### src/rtl/ship_ctrl_pkg.sv
// Shared types and constants for the player ship controller.
// Move FSM states, per-frame directions and playfield limits.
package ship_ctrl_pkg;

   typedef enum logic [1:0] {
      S_IDLE,
      S_DELAY,
      S_REPEAT
   } move_st_t;

   typedef enum logic [1:0] {
      D_NONE,
      D_UP,
      D_DOWN
   } dir_t;

   localparam int SHIP_H        = 32;
   localparam int FIRE_Y_OFFSET = 16;
   localparam int SCREEN_H      = 480;
   localparam int BOT_MARGIN    = 13;
   localparam int Y_MIN_DEF     = 15;
   localparam int Y_MAX_DEF     = SCREEN_H - SHIP_H - BOT_MARGIN;

   function automatic dir_t dir_of(input logic up, input logic dn);
      dir_t d;
      d = D_NONE;
      unique case (1'b1)
         (up && !dn): d = D_UP;
         (dn && !up): d = D_DOWN;
         default:     d = D_NONE;
      endcase
      return d;
   endfunction

endpackage

### src/rtl/btn_debounce.sv
// Two-flop synchronizer followed by a stable-count debouncer.
// The level flips only after DEBOUNCE_CYCLES consecutive disagreeing cycles.
module btn_debounce #(
   parameter int DEBOUNCE_CYCLES = 250000
) (
   input  logic clk,
   input  logic rst,
   input  logic raw,
   output logic level
);

   localparam int CW = $clog2(DEBOUNCE_CYCLES + 1);

   logic          s1;
   logic          s2;
   logic [CW-1:0] cnt;

   always_ff @(posedge clk or posedge rst) begin
      if (rst) begin
         s1    <= 1'b0;
         s2    <= 1'b0;
         cnt   <= '0;
         level <= 1'b0;
      end else begin
         s1 <= raw;
         s2 <= s1;
         if (s2 == level) begin
            cnt <= '0;
         end else if (cnt == CW'(DEBOUNCE_CYCLES - 1)) begin
            cnt   <= '0;
            level <= s2;
         end else begin
            cnt <= cnt + 1'b1;
         end
      end
   end

endmodule

### src/rtl/ship_ctrl.sv
// Per-frame ship motion sequencer and fire request generator.
// Frame tick is derived from a synchronized falling edge of v_sync.
module ship_ctrl
   import ship_ctrl_pkg::*;
#(
   parameter int DEBOUNCE_CYCLES = 250000,
   parameter int REPEAT_DELAY    = 12,
   parameter int REPEAT_RATE     = 4,
   parameter int FIRE_COOLDOWN   = 15,
   parameter int Y_MIN           = Y_MIN_DEF,
   parameter int Y_MAX           = Y_MAX_DEF
) (
   input  logic       clk,
   input  logic       rst,
   input  logic       enable,
   input  logic       v_sync,
   input  logic       btn_up_raw,
   input  logic       btn_down_raw,
   input  logic       btn_fire_raw,
   input  logic [9:0] ship_y,
   output logic       move_up,
   output logic       move_down,
   output logic       fire_req,
   output logic [9:0] fire_y,
   input  logic       fire_ack
);

   logic up_db;
   logic dn_db;
   logic fire_db;
   logic fire_db_q;

   btn_debounce #(.DEBOUNCE_CYCLES(DEBOUNCE_CYCLES)) u_up (
      .clk   (clk),
      .rst   (rst),
      .raw   (btn_up_raw),
      .level (up_db)
   );

   btn_debounce #(.DEBOUNCE_CYCLES(DEBOUNCE_CYCLES)) u_dn (
      .clk   (clk),
      .rst   (rst),
      .raw   (btn_down_raw),
      .level (dn_db)
   );

   btn_debounce #(.DEBOUNCE_CYCLES(DEBOUNCE_CYCLES)) u_fire (
      .clk   (clk),
      .rst   (rst),
      .raw   (btn_fire_raw),
      .level (fire_db)
   );

   logic vs1;
   logic vs2;
   logic vs3;
   logic tick;

   always_ff @(posedge clk or posedge rst) begin
      if (rst) begin
         vs1  <= 1'b0;
         vs2  <= 1'b0;
         vs3  <= 1'b0;
         tick <= 1'b0;
      end else begin
         vs1  <= v_sync;
         vs2  <= vs1;
         vs3  <= vs2;
         tick <= vs3 & ~vs2;
      end
   end

   move_st_t   st;
   move_st_t   st_n;
   dir_t       dir_q;
   dir_t       dir_n;
   dir_t       dir_c;
   dir_t       mv;
   logic [7:0] cnt;
   logic [7:0] cnt_n;
   logic       up_n;
   logic       dn_n;
   logic       go;

   always_ff @(posedge clk or posedge rst) begin
      if (rst) begin
         st        <= S_IDLE;
         dir_q     <= D_NONE;
         cnt       <= '0;
         move_up   <= 1'b0;
         move_down <= 1'b0;
      end else begin
         st        <= st_n;
         dir_q     <= dir_n;
         cnt       <= cnt_n;
         move_up   <= up_n;
         move_down <= dn_n;
      end
   end

   always_comb begin
      dir_c = dir_of(up_db, dn_db);
      st_n  = st;
      dir_n = dir_q;
      cnt_n = cnt;
      up_n  = move_up;
      dn_n  = move_down;
      go    = 1'b0;
      mv    = D_NONE;
      if (!enable) begin
         st_n  = S_IDLE;
         dir_n = D_NONE;
         cnt_n = '0;
         up_n  = 1'b0;
         dn_n  = 1'b0;
      end else if (tick) begin
         unique case (st)
            S_IDLE: go = (dir_c != D_NONE);
            S_DELAY, S_REPEAT: begin
               if (dir_c == D_NONE) begin
                  st_n = S_IDLE;
               end else if (dir_c != dir_q) begin
                  go = 1'b1;
               end else if (cnt == 8'd1) begin
                  mv    = dir_q;
                  cnt_n = 8'(REPEAT_RATE);
                  st_n  = S_REPEAT;
               end else begin
                  cnt_n = cnt - 8'd1;
               end
            end
            default: st_n = S_IDLE;
         endcase
         // A direction change restarts the sequence with an immediate move
         if (go) begin
            mv    = dir_c;
            dir_n = dir_c;
            cnt_n = 8'(REPEAT_DELAY);
            st_n  = S_DELAY;
         end
         up_n = (mv == D_UP) && (ship_y > 10'(Y_MIN));
         dn_n = (mv == D_DOWN) && (ship_y < 10'(Y_MAX));
      end
   end

   logic       fire_rise;
   logic       press;
   logic [7:0] cool;

   assign fire_rise = fire_db & ~fire_db_q;

   always_ff @(posedge clk or posedge rst) begin
      if (rst) begin
         fire_db_q <= 1'b0;
         press     <= 1'b0;
         cool      <= '0;
         fire_req  <= 1'b0;
         fire_y    <= '0;
      end else begin
         fire_db_q <= fire_db;
         if (!enable) begin
            press    <= 1'b0;
            cool     <= '0;
            fire_req <= 1'b0;
         end else begin
            press <= fire_rise | (press & ~tick);
            if (fire_req && fire_ack) begin
               fire_req <= 1'b0;
               cool     <= 8'(FIRE_COOLDOWN);
            end else if (tick) begin
               if (press && !fire_req && cool == '0) begin
                  fire_req <= 1'b1;
                  fire_y   <= ship_y + 10'(FIRE_Y_OFFSET);
               end
               if (cool != '0) cool <= cool - 8'd1;
            end
         end
      end
   end

endmodule
### config.mk
export PLATFORM = ihp-sg13g2
export DESIGN_NAME = ship_ctrl
export DESIGN_NICKNAME = d
export VERILOG_FILES = /design/src/rtl/ship_ctrl_pkg.sv /design/src/rtl/btn_debounce.sv /design/src/rtl/ship_ctrl.sv
export SDC_FILE = /design/constraint.sdc
export NUM_CORES = 1
export LEC_CHECK = 0
export BUFFER_PORTS_ARGS = -buffer_cell sg13g2_buf_2
export CORE_MARGIN = 35
export CORE_UTILIZATION = 54
export DETAILED_ROUTE_END_ITERATION = 10
export PLACE_DENSITY = 0.78
export RECOVER_POWER = 25
export SYNTH_ARGS = -nofsm -noshare
export SYNTH_HDL_FRONTEND = slang
export SYNTH_SLANG_ARGS = --single-unit
### constraint.sdc
create_clock -name clk -period 2 [get_ports clk]
set_clock_uncertainty 0.05 [all_clocks]
set_input_delay 0.1 -clock clk [delete_from_list [all_inputs] [get_ports clk]]
set_output_delay 0.1 -clock clk [all_outputs]
set_load 0.03 [all_outputs]
==> qor.yml, run 1 <==
ys_seq_area_frac: 0.5557
stdcell_area_mm2: 0.009899
holdPathStages: 4
fin_nets: 587
slew_viol_final: 0
grt_overflow: 0
grt_max_degree: 17
rsz0062_at_grt: "no"
drt_iter0_drc: 168
postRouteAntennaNets: 0
critPathTopFamily: "simple AND/OR/NAND/NOR gates"
viasPerCell: 6.187
min_from: "enable"
cp-end-kind: "register"
clock_sinks: 102
tap_cells: 0
ys_seq_elements: 102
max_clock_freq_ghz: 0.6634
rows: 33
synthCells: 504
stdcell_count: 577
hold_violations: 0
cts-root-buf: "buf_4"
startpoint_type: "register"
crit_path_cell_trace: "nor3_2, nand3_1, nor3_1, buf_1, mux2_1"
grt_usage: 0.04873
wl_per_cell_um: 24.29
max_stage_delay_ns: 0.35
placed_area_mm2: 0.009197
grt_pass1_vias: 3591
die_y_um: 199.0
syn_nets: 522
r2r_slack_ns: 0.49
numCtsBuffers: 17
postCtsHoldBufs: 16
synth_cell_types: 29
slew_headroom: 0.8495
drt_wl_total_um: 14010
clk_latency_ns: 0.33
first_pass_iters: 4
dieArea_mm2: 0.03962
coreArea_mm2: 0.01605
post-route-period-util: 0.7537
drv_cap: 0
h-tree-depth: 4
failed_checks: "fanout limit"
clkTransAtPathRegs_ns: 0.04
place_inst: 534
drc: 0
hp-class: "input pin to register"
cts_tree: "built"
initial_utilization: 0.5604
cts_setup_buffers: 0
setup_viol: 0
worst_pin_slew_ns: 0.3774
final.min_clock_period_ns: 1.507
crit_type: "register to register"
worst_ep_arrival_time_ns: 1.67
rr_worst_depth: 5
port_buffers: 30
cts_buffer_depth: 2
area_growth_pct: 10.09
grt_pass1_wl_um: 22800
hold_end: "fire_req"
reg2reg_to: "fire_y[0]"
p_total_mw: 4.223
n_antenna_cell: 0
ctsResizeCount: 0
cp_slowest_cell: "nor3_1"
worst_ep_required_time_ns: 2.16
netlist_area_mm2: 0.008992
num_vias: 3570
pin_count: 31
critPathBufInv: 1
path_max_fanout: 6
tns_ns: 0
power_density_mw_per_mm2: 426.6
gp_congestion: 0.4779
worst-path-stages: 5
antenna_found_initial: 0
p_leak_nw: 443.8
hpwl_um: 10460
r2r-start: "cool[0]"
drive_gt1_frac: 0.09012
drv_fanout: 1
status: "complete, but fails checks"
syn_avg_cell_area_um2: 17.84
ir_drop_mv: 3.762
ys_warn_count: 1
die_w_um: 199.0
state kept, by name, summed over array words and instances, names as in the netlist, 2 cells and up:
register,count
dir_q,2
cnt,8
cool,8
fire_y,10
u_fire.cnt,18
u_up.cnt,18
u_dn.cnt,18
st,2
report_power, final:
part	switching [mW]	total [mW]	internal, mW
logic	0.139	0.244	0.105
clock network	0.500	1.12	0.618
registers	0.0325	2.86	2.83
total	0.671	4.22	3.55
cell usage after synthesis:
cell type  count  area share
dfrbpq_1     102        0.56
nor2_1        91       0.073
xnor2_1       38       0.061
nand3_1       35       0.035
nand2_1       28       0.023
xor2_1        28       0.045
inv_1         27       0.016
a21oi_1       18       0.018
buf_1         17       0.014
nand4_1       14       0.017
nor3_1        12       0.012
o21ai_1       12       0.012
and2_1        10       0.010
mux2_1        10       0.020
and4_1         8       0.013
nor4_1         8      0.0097
or2_1          8      0.0081
a22oi_1        5      0.0060
buf_2          5      0.0050
nand2b_1       5      0.0050
nor2b_1        4      0.0040
nor4_2         4      0.0097
buf_8          3      0.0079
nand3b_1       3      0.0042
or4_1          3      0.0048
buf_4          2      0.0032
or3_1          2      0.0028
and3_1         1      0.0014
nor3_2         1      0.0018
metrics by stage:
step	hold slack [ns]	worst slack [ns]	utilization
after detailed placement	0.1360	0.5336	0.5732
after global placement	0.1389	0.5890	0.5732
after floorplan	0.08223	0.7500	-
after global routing	0.03651	0.3906	0.6169
after CTS	0.01177	0.5110	0.6173
final	0.03421	0.4926	0.6169
worst max path at each step:
| stage | startpoint | to | slack (ns) |
|---|---|---|---|
| floorplan | rst | cnt[0] | 0.75 |
| global placement | cool[0] | fire_y[4] | 0.59 |
| finish | cool[0] | fire_y[0] | 0.49 |
| global route | cool[0] | fire_y[4] | 0.39 |
| CTS | cool[0] | fire_y[4] | 0.51 |
| detailed placement | cool[0] | fire_y[3] | 0.53 |
cell usage in the layout, fill, tap and decap left out, types with 16 or more instances in the layout:
cell / Yosys / routed
nand3_1: 35 / 35
buf_2: 5 / 30
nand2_1: 28 / 28
xor2_1: 28 / 28
inv_1: 27 / 37
dlygate4sd3_1: 0 / 16
buf_8: 3 / 16
buf_1: 17 / 27
xnor2_1: 38 / 38
dfrbpq_1: 102 / 102
a21oi_1: 18 / 18
nor2_1: 91 / 91
per-layer routing:
layer   routed length [um]  vias up  share of wire  GRT usage
Metal3                5265       76           0.38    0.06632
Metal1                   -     1891              -          -
Metal5                   0        -              0          0
Metal2                8382     1603           0.60     0.1362
Metal4                 364        0          0.026          0
layout make-up:
type / count / area, um^2
inverters: 27 / 147.0
flip-flops and latches: 102 / 4997
multi-input cells: 348 / 3580
repair buffers: 73 / 729.4
fillers: 761 / 6147
clock buffers: 17 / 391.9
clock inverters: 10 / 54.43
kinds of logic (layout without fill, tap and decap cells):
logic type	after synthesis	after routing	synth area share
AOI/OAI and AO/OA	35	35	0.03630
xor gates and xnor gates	66	66	0.1065
buffers and inverters	54	127	0.04621
DFF	102	102	0.5557
muxes	10	10	0.02018
and+or+nand+nor	237	237	0.2351
worst min-delay path: stages:
cell and delay [ns]:
buf_2 0.06, nand3_1 0.04, nor3_1 0.08, nand2b_1 0.09
(Power assumes the default switching activity.)
==> run 2: changes to the inputs <==
--- a/config.mk
+++ b/config.mk
@@ -7,9 +7,9 @@
 export LEC_CHECK = 0
 export BUFFER_PORTS_ARGS = -buffer_cell sg13g2_buf_2
 export CORE_MARGIN = 35
-export CORE_UTILIZATION = 54
+export CORE_UTILIZATION = 60
 export DETAILED_ROUTE_END_ITERATION = 10
-export PLACE_DENSITY = 0.78
+export PLACE_DENSITY = 0.82
 export RECOVER_POWER = 25
 export SYNTH_ARGS = -nofsm -noshare
 export SYNTH_HDL_FRONTEND = slang
==> constraint.sdc (replaced) <==
create_clock -name clk -period 1.5 [get_ports clk]
set_clock_uncertainty 0.05 [all_clocks]
set_input_delay 0.075 -clock clk [delete_from_list [all_inputs] [get_ports clk]]
set_output_delay 0.075 -clock clk [all_outputs]
set_load 0.03 [all_outputs]
==> qor.yml, run 2 (synthesis gave the netlist of run 1 again) <==
status: "complete, but fails checks"  # unchanged
failed_checks: "fanout limit"  # unchanged
min_from: "u_dn.s1"  # was enable
startpoint_type: "register"  # unchanged
drc: 0  # unchanged
post-route-period-util: 0.9291  # was 0.7537
rows: 31  # was 33
initial_utilization: 0.6294  # was 0.5604
hold_violations: 0  # unchanged
max_clock_freq_ghz: 0.7175  # was 0.6634 GHz
crit_type: "register to register"  # unchanged
grt_max_degree: 17  # unchanged
p_sw_frac: 0.1559  # was 0.1589
worst_ep_required_time_ns: 1.66  # was 2.16 ns
ir_drop_mv: 6.563  # was 3.762 mV
grt_pass1_wl_um: 22860  # was 22800 um
metal4_usage: 0.002135  # was 0
slew_headroom: 0.8579  # was 0.8495
dr_wl_metal3_um: 5120  # was 5265 um
setup_viol: 0  # unchanged
numCtsBuffers: 17  # unchanged
cts-root-buf: "buf_4"  # unchanged
fin_nets: 595  # was 587
clkTransAtPathRegs_ns: 0.04  # about the same
top_regs: "u_dn.cnt: 18 flops, u_fire.cnt: 18 flops, u_up.cnt: 18 flops"  # unchanged
dieArea_mm2: 0.03703  # was 0.03962 mm^2
p_comb_frac: 0.059  # was 0.058
fillCellCount: 645  # was 761
p_sw_mw: 0.8759  # was 0.6708 mW
die_y_um: 192.4  # was 199.0 um
tap_cells: 0  # unchanged
area_growth_pct: 11.26  # was 10.09%
r2r-start: "u_up.level"  # was cool[0]
layout_common_cells: "dfrbpq_1, nor2_1, xnor2_1, inv_1, nand3_1"  # unchanged
p_total_mw: 5.617  # was 4.223 mW
pin_count: 31  # unchanged
n_antenna_cell: 0  # unchanged
drt_iter0_drc: 207  # was 168
p_int_mw: 4.741  # was 3.552 mW
drive_gt1_frac: 0.08889  # was 0.09012
port_buffers: 30  # unchanged
tns_ns: 0  # unchanged
cts_tree: "built"  # unchanged
hp-class: "register to register"  # was input pin to register
rsz0062_at_grt: "no"  # unchanged
first_pass_iters: 4  # unchanged
slew_viol_final: 0  # unchanged
drt_wl_total_um: 13850  # was 14010 um
pwr-share-clk: 0.261  # was 0.265
grt_overflow: 0  # unchanged
h-tree-depth: 4  # unchanged
seqPwrFrac: 0.679  # was 0.677
coreArea_mm2: 0.01429  # was 0.01605 mm^2
power_density_mw_per_mm2: 561.5  # was 426.6 mW/mm^2
clk_latency_ns: 0.33  # about the same
p_leak_nw: 323.6  # was 443.8 nW
wl_metal2_um: 8300  # was 8382 um
use_metal2: 0.1433  # was 0.1362
gp_congestion: 0.4694  # was 0.4779
final_util: 0.7003  # was 0.6169
final.min_clock_period_ns: 1.394  # was 1.507 ns
grt_usage: 0.05214  # was 0.04873
postRouteAntennaNets: 0  # unchanged
clock_sinks: 102  # unchanged
place_inst: 539  # was 534
viasPerCell: 6.207  # was 6.187
grt.busiest_layer: "Metal2"  # unchanged
cts_buffer_depth: 2  # unchanged
cp-end-kind: "register"  # unchanged
num_vias: 3631  # was 3570
worst_pin_slew_ns: 0.3564  # was 0.3774 ns
wl_per_cell_um: 23.67  # was 24.29 um
metal3_usage: 0.07109  # was 0.06632
stdcell_count: 585  # was 577
worst_ep_arrival_time_ns: 1.55  # was 1.67 ns
cts_setup_buffers: 0  # unchanged
die_w_um: 192.4  # was 199.0 um
startpoint: "u_up.level"  # was cool[0]
wl_metal4_um: 428  # was 364 um
drv_fanout: 1  # unchanged
drv_cap: 0  # unchanged
antenna_found_initial: 0  # unchanged
hpwl_um: 9999  # was 10460 um
path_max_fanout: 8  # was 6
layout_commonest_cell: "dfrbpq_1"  # unchanged
grt_pass1_vias: 3692  # was 3591
==> run 2: layout make-up <==
type | count | area (um^2) | area share
Clock inverter | 10 | 54.43 | 0.005441
Sequential cell | 102 | 4997 | 0.4995
Timing Repair Buffer | 81 | 827.4 | 0.08270
Multi-Input combinational cell | 348 | 3587 | 0.3585
Clock buffer | 17 | 391.9 | 0.03917
Inverter | 27 | 147.0 | 0.01469
==> run 2: power by group through the flow <==
stage / Sequential, mW / Clock, mW / Combinational [mW]
after global routing: 3.82 / 1.59 / 0.370
after CTS: 3.81 / 1.50 / 0.330
after global placement: 3.85 / 0 / 0.284
final: 3.82 / 1.47 / 0.334
after floorplan: 3.85 / 0 / 0.232
after detailed placement: 3.86 / 0 / 0.293
==> run 2: what timing repair did <==
item | CTS | global route
endpoints found under the setup margin | 0 | 2
gates resized for setup | 0 | 1
endpoints found under the hold margin | 31 | 0
hold buffers | 19 | 0
==> run 2: path summary, 6_finish.rpt <==
check	end	slack (ns)	cells past startpoint
worst min register to register	u_dn.s2	0.14	0
min in group asynchronous	u_up.s1	0.40	3
worst max register to register	cnt[6]	0.11	6
worst min-delay path	u_dn.s2	0.14	0
worst max-delay path	cnt[6]	0.11	6
max in group asynchronous	cool[3]	0.49	5
==> run 2: per-stage QoR <==
stage,hold slack (ns),setup WS (ns),area [um^2]
2_1_floorplan,0.05723,0.2750,8994
3_3_place_gp,0.1167,0.1942,9248
3_5_place_dp,0.1171,0.1276,9248
4_1_cts,0.1276,0.1096,10000
5_1_grt,0.1158,0.04058,10000
6_report,0.1435,0.1063,10000
==> run 2: critical path: stages (launching register included) <==
cell and delay (ns):
dfrbpq_1 0.25, nor2b_1 0.14, a22oi_1 0.12, o21ai_1 0.32, buf_1 0.18, nand4_1 0.14, nand3_1 0.07
==> run 2: routing by layer <==
layer / vias to the layer above / share of wire
Metal1: 1916 / -
Metal2: 1646 / 0.60
Metal3: 69 / 0.37
Metal4: 0 / 0.031
Metal5: - / 0
==> run 3: changes to the inputs <==
--- a/config.mk
+++ b/config.mk
@@ -10,7 +10,7 @@
 export CORE_UTILIZATION = 60
 export DETAILED_ROUTE_END_ITERATION = 10
 export PLACE_DENSITY = 0.82
-export RECOVER_POWER = 25
+export RECOVER_POWER = 50
 export SYNTH_ARGS = -nofsm -noshare
 export SYNTH_HDL_FRONTEND = slang
 export SYNTH_SLANG_ARGS = --single-unit
==> qor.yml, run 3 (synthesis gave the netlist of run 1 again) <==
status: "complete, but fails checks"  # unchanged
failed_checks: "fanout limit"  # unchanged
holdPathStages: 0  # unchanged
slew_viol_final: 0  # unchanged
worst_ep_arrival_time_ns: 1.56  # was 1.55 ns
crit_path_cell_trace: "nor2b_1, a22oi_1, o21ai_1, buf_1, nand4_1, nand3_1"  # unchanged
die_w_um: 192.4  # unchanged
wl_per_cell_um: 23.64  # was 23.67 um
area_growth_pct: 11.04  # was 11.26%
numCtsBuffers: 17  # unchanged
clk_latency_ns: 0.33  # about the same
pre_cts_slack_ns: 0.1276  # unchanged
gp_congestion: 0.4694  # unchanged
pin_count: 31  # unchanged
drv_fanout: 1  # unchanged
grt_max_degree: 17  # unchanged
port_buffers: 30  # unchanged
tap_cells: 0  # unchanged
crit_type: "register to register"  # unchanged
post-route-period-util: 0.9320  # was 0.9291
num_vias: 3633  # was 3631
drc: 0  # unchanged
clock_sinks: 102  # unchanged
startpoint_type: "register"  # unchanged
layout_common_cells: "dfrbpq_1, nor2_1, buf_1, xnor2_1, inv_1"  # was dfrbpq_1, nor2_1, xnor2_1, inv_1, nand3_1
worst_ep_required_time_ns: 1.66  # about the same
hp-class: "register to register"  # unchanged
tns_ns: 0  # unchanged
worst-path-stages: 6  # unchanged
drive_gt1_frac: 0.07009  # was 0.08889
setup_viol: 0  # unchanged
worst_pin_slew_ns: 0.3561  # was 0.3564 ns
p_leak_nw: 323.0  # was 323.6 nW
grt_overflow: 0  # unchanged
drt_iter0_drc: 179  # was 207
cts_buffer_depth: 2  # unchanged
rr_worst_depth: 6  # unchanged
cts_setup_buffers: 0  # unchanged
critPathBufInv: 1  # unchanged
dieArea_mm2: 0.03703  # unchanged
viasPerCell: 6.210  # was 6.207
grt_pass1_vias: 3692  # unchanged
grt_usage: 0.05214  # unchanged
n_antenna_cell: 0  # unchanged
drt_wl_total_um: 13830  # was 13850 um
slew_headroom: 0.8580  # was 0.8579
max_clock_freq_ghz: 0.7153  # was 0.7175 GHz
cts_tree: "built"  # unchanged
power_density_mw_per_mm2: 562.4  # was 561.5 mW/mm^2
die_y_um: 192.4  # unchanged
cp-end-kind: "register"  # unchanged
grt_pass1_wl_um: 22860  # unchanged
setup_slack_ns: 0.1020  # was 0.1063 ns
fin_nets: 595  # unchanged
coreArea_mm2: 0.01429  # unchanged
first_pass_iters: 4  # unchanged
postRouteAntennaNets: 0  # unchanged
layout_commonest_cell: "dfrbpq_1"  # unchanged
rows: 31  # unchanged
antenna_found_initial: 0  # unchanged
rsz0062_at_grt: "no"  # unchanged
initial_utilization: 0.6294  # unchanged
h-tree-depth: 4  # unchanged
top_regs: "u_dn.cnt: 18 flops, u_fire.cnt: 18 flops, u_up.cnt: 18 flops"  # unchanged
drv_cap: 0  # unchanged
hold_violations: 0  # unchanged
cts-root-buf: "buf_4"  # unchanged
fillCellCount: 651  # was 645
path_max_fanout: 8  # unchanged
max_stage_delay_ns: 0.33  # was 0.32 ns
hpwl_um: 9999  # unchanged
cp_slowest_cell: "o21ai_1"  # unchanged
final.min_clock_period_ns: 1.398  # was 1.394 ns
ir_drop_mv: 6.563  # about the same
critPathTopFamily: "compound AO/OA/AOI/OAI gates"  # unchanged
clkTransAtPathRegs_ns: 0.04  # about the same
hold_ws_ns: 0.1435  # about the same
[run 3: area by class of cell]
cell class                 count  area [um^2]  area share
sequential                   102         4997      0.5005
clock buffer                  17        391.9     0.03925
timing repair buffer          81        807.4     0.08087
clock inverter                10        54.43    0.005452
multi-input combinational    348         3587      0.3593
inverter                      27        147.0     0.01472
[run 3: worst register-to-register path: cells and delay by family, from the launching register on]
family / cells / stage delay [ns]
simple gates: 3 / 0.36
compound gates: 2 / 0.45
buf+inv: 1 / 0.18
flops: 1 / 0.25
[run 3: per-stage QoR]
stage	total power, mW	area [um^2]	cells	util
final	5.615	9985	585	0.6989
after CTS	5.645	10000	585	0.7003
after global placement	4.135	9248	539	0.6473
after floorplan	4.080	8994	504	-
after global routing	5.780	9985	585	0.6989
after detailed placement	4.149	9248	539	0.6473
[run 3: path summary, 6_finish.rpt]
| check | slack, ns | end | from |
|---|---|---|---|
| worst min register to register | 0.14 | u_dn.s2 | u_dn.s1 |
| max in group asynchronous | 0.49 | cool[3] | rst |
| worst max-delay path | 0.10 | cnt[6] | u_up.level |
| worst min-delay path | 0.14 | u_dn.s2 | u_dn.s1 |
| min in group asynchronous | 0.40 | u_up.s1 | rst |
| worst max register to register | 0.10 | cnt[6] | u_up.level |
[run 3: routing by layer]
layer / vias up / track usage / share of wire / wire (um)
Metal1: 1917 / - / - / -
Metal2: 1646 / 0.1433 / 0.60 / 8284
Metal4: 0 / 0.002135 / 0.032 / 447
Metal3: 70 / 0.07109 / 0.37 / 5100
Metal5: - / 0 / 0 / 0
[run 3: timing repair]
action	in CTS	in global routing
endpoints found under the hold margin	31	0
endpoints found under the setup margin	0	2
hold buffers	19	0
resized for setup	0	1
[run 3: where the power goes]
group	total, mW	switching [mW]	internal, mW
Clock	1.47	0.642	0.824
Combinational	0.333	0.188	0.145
Sequential	3.82	0.0439	3.77
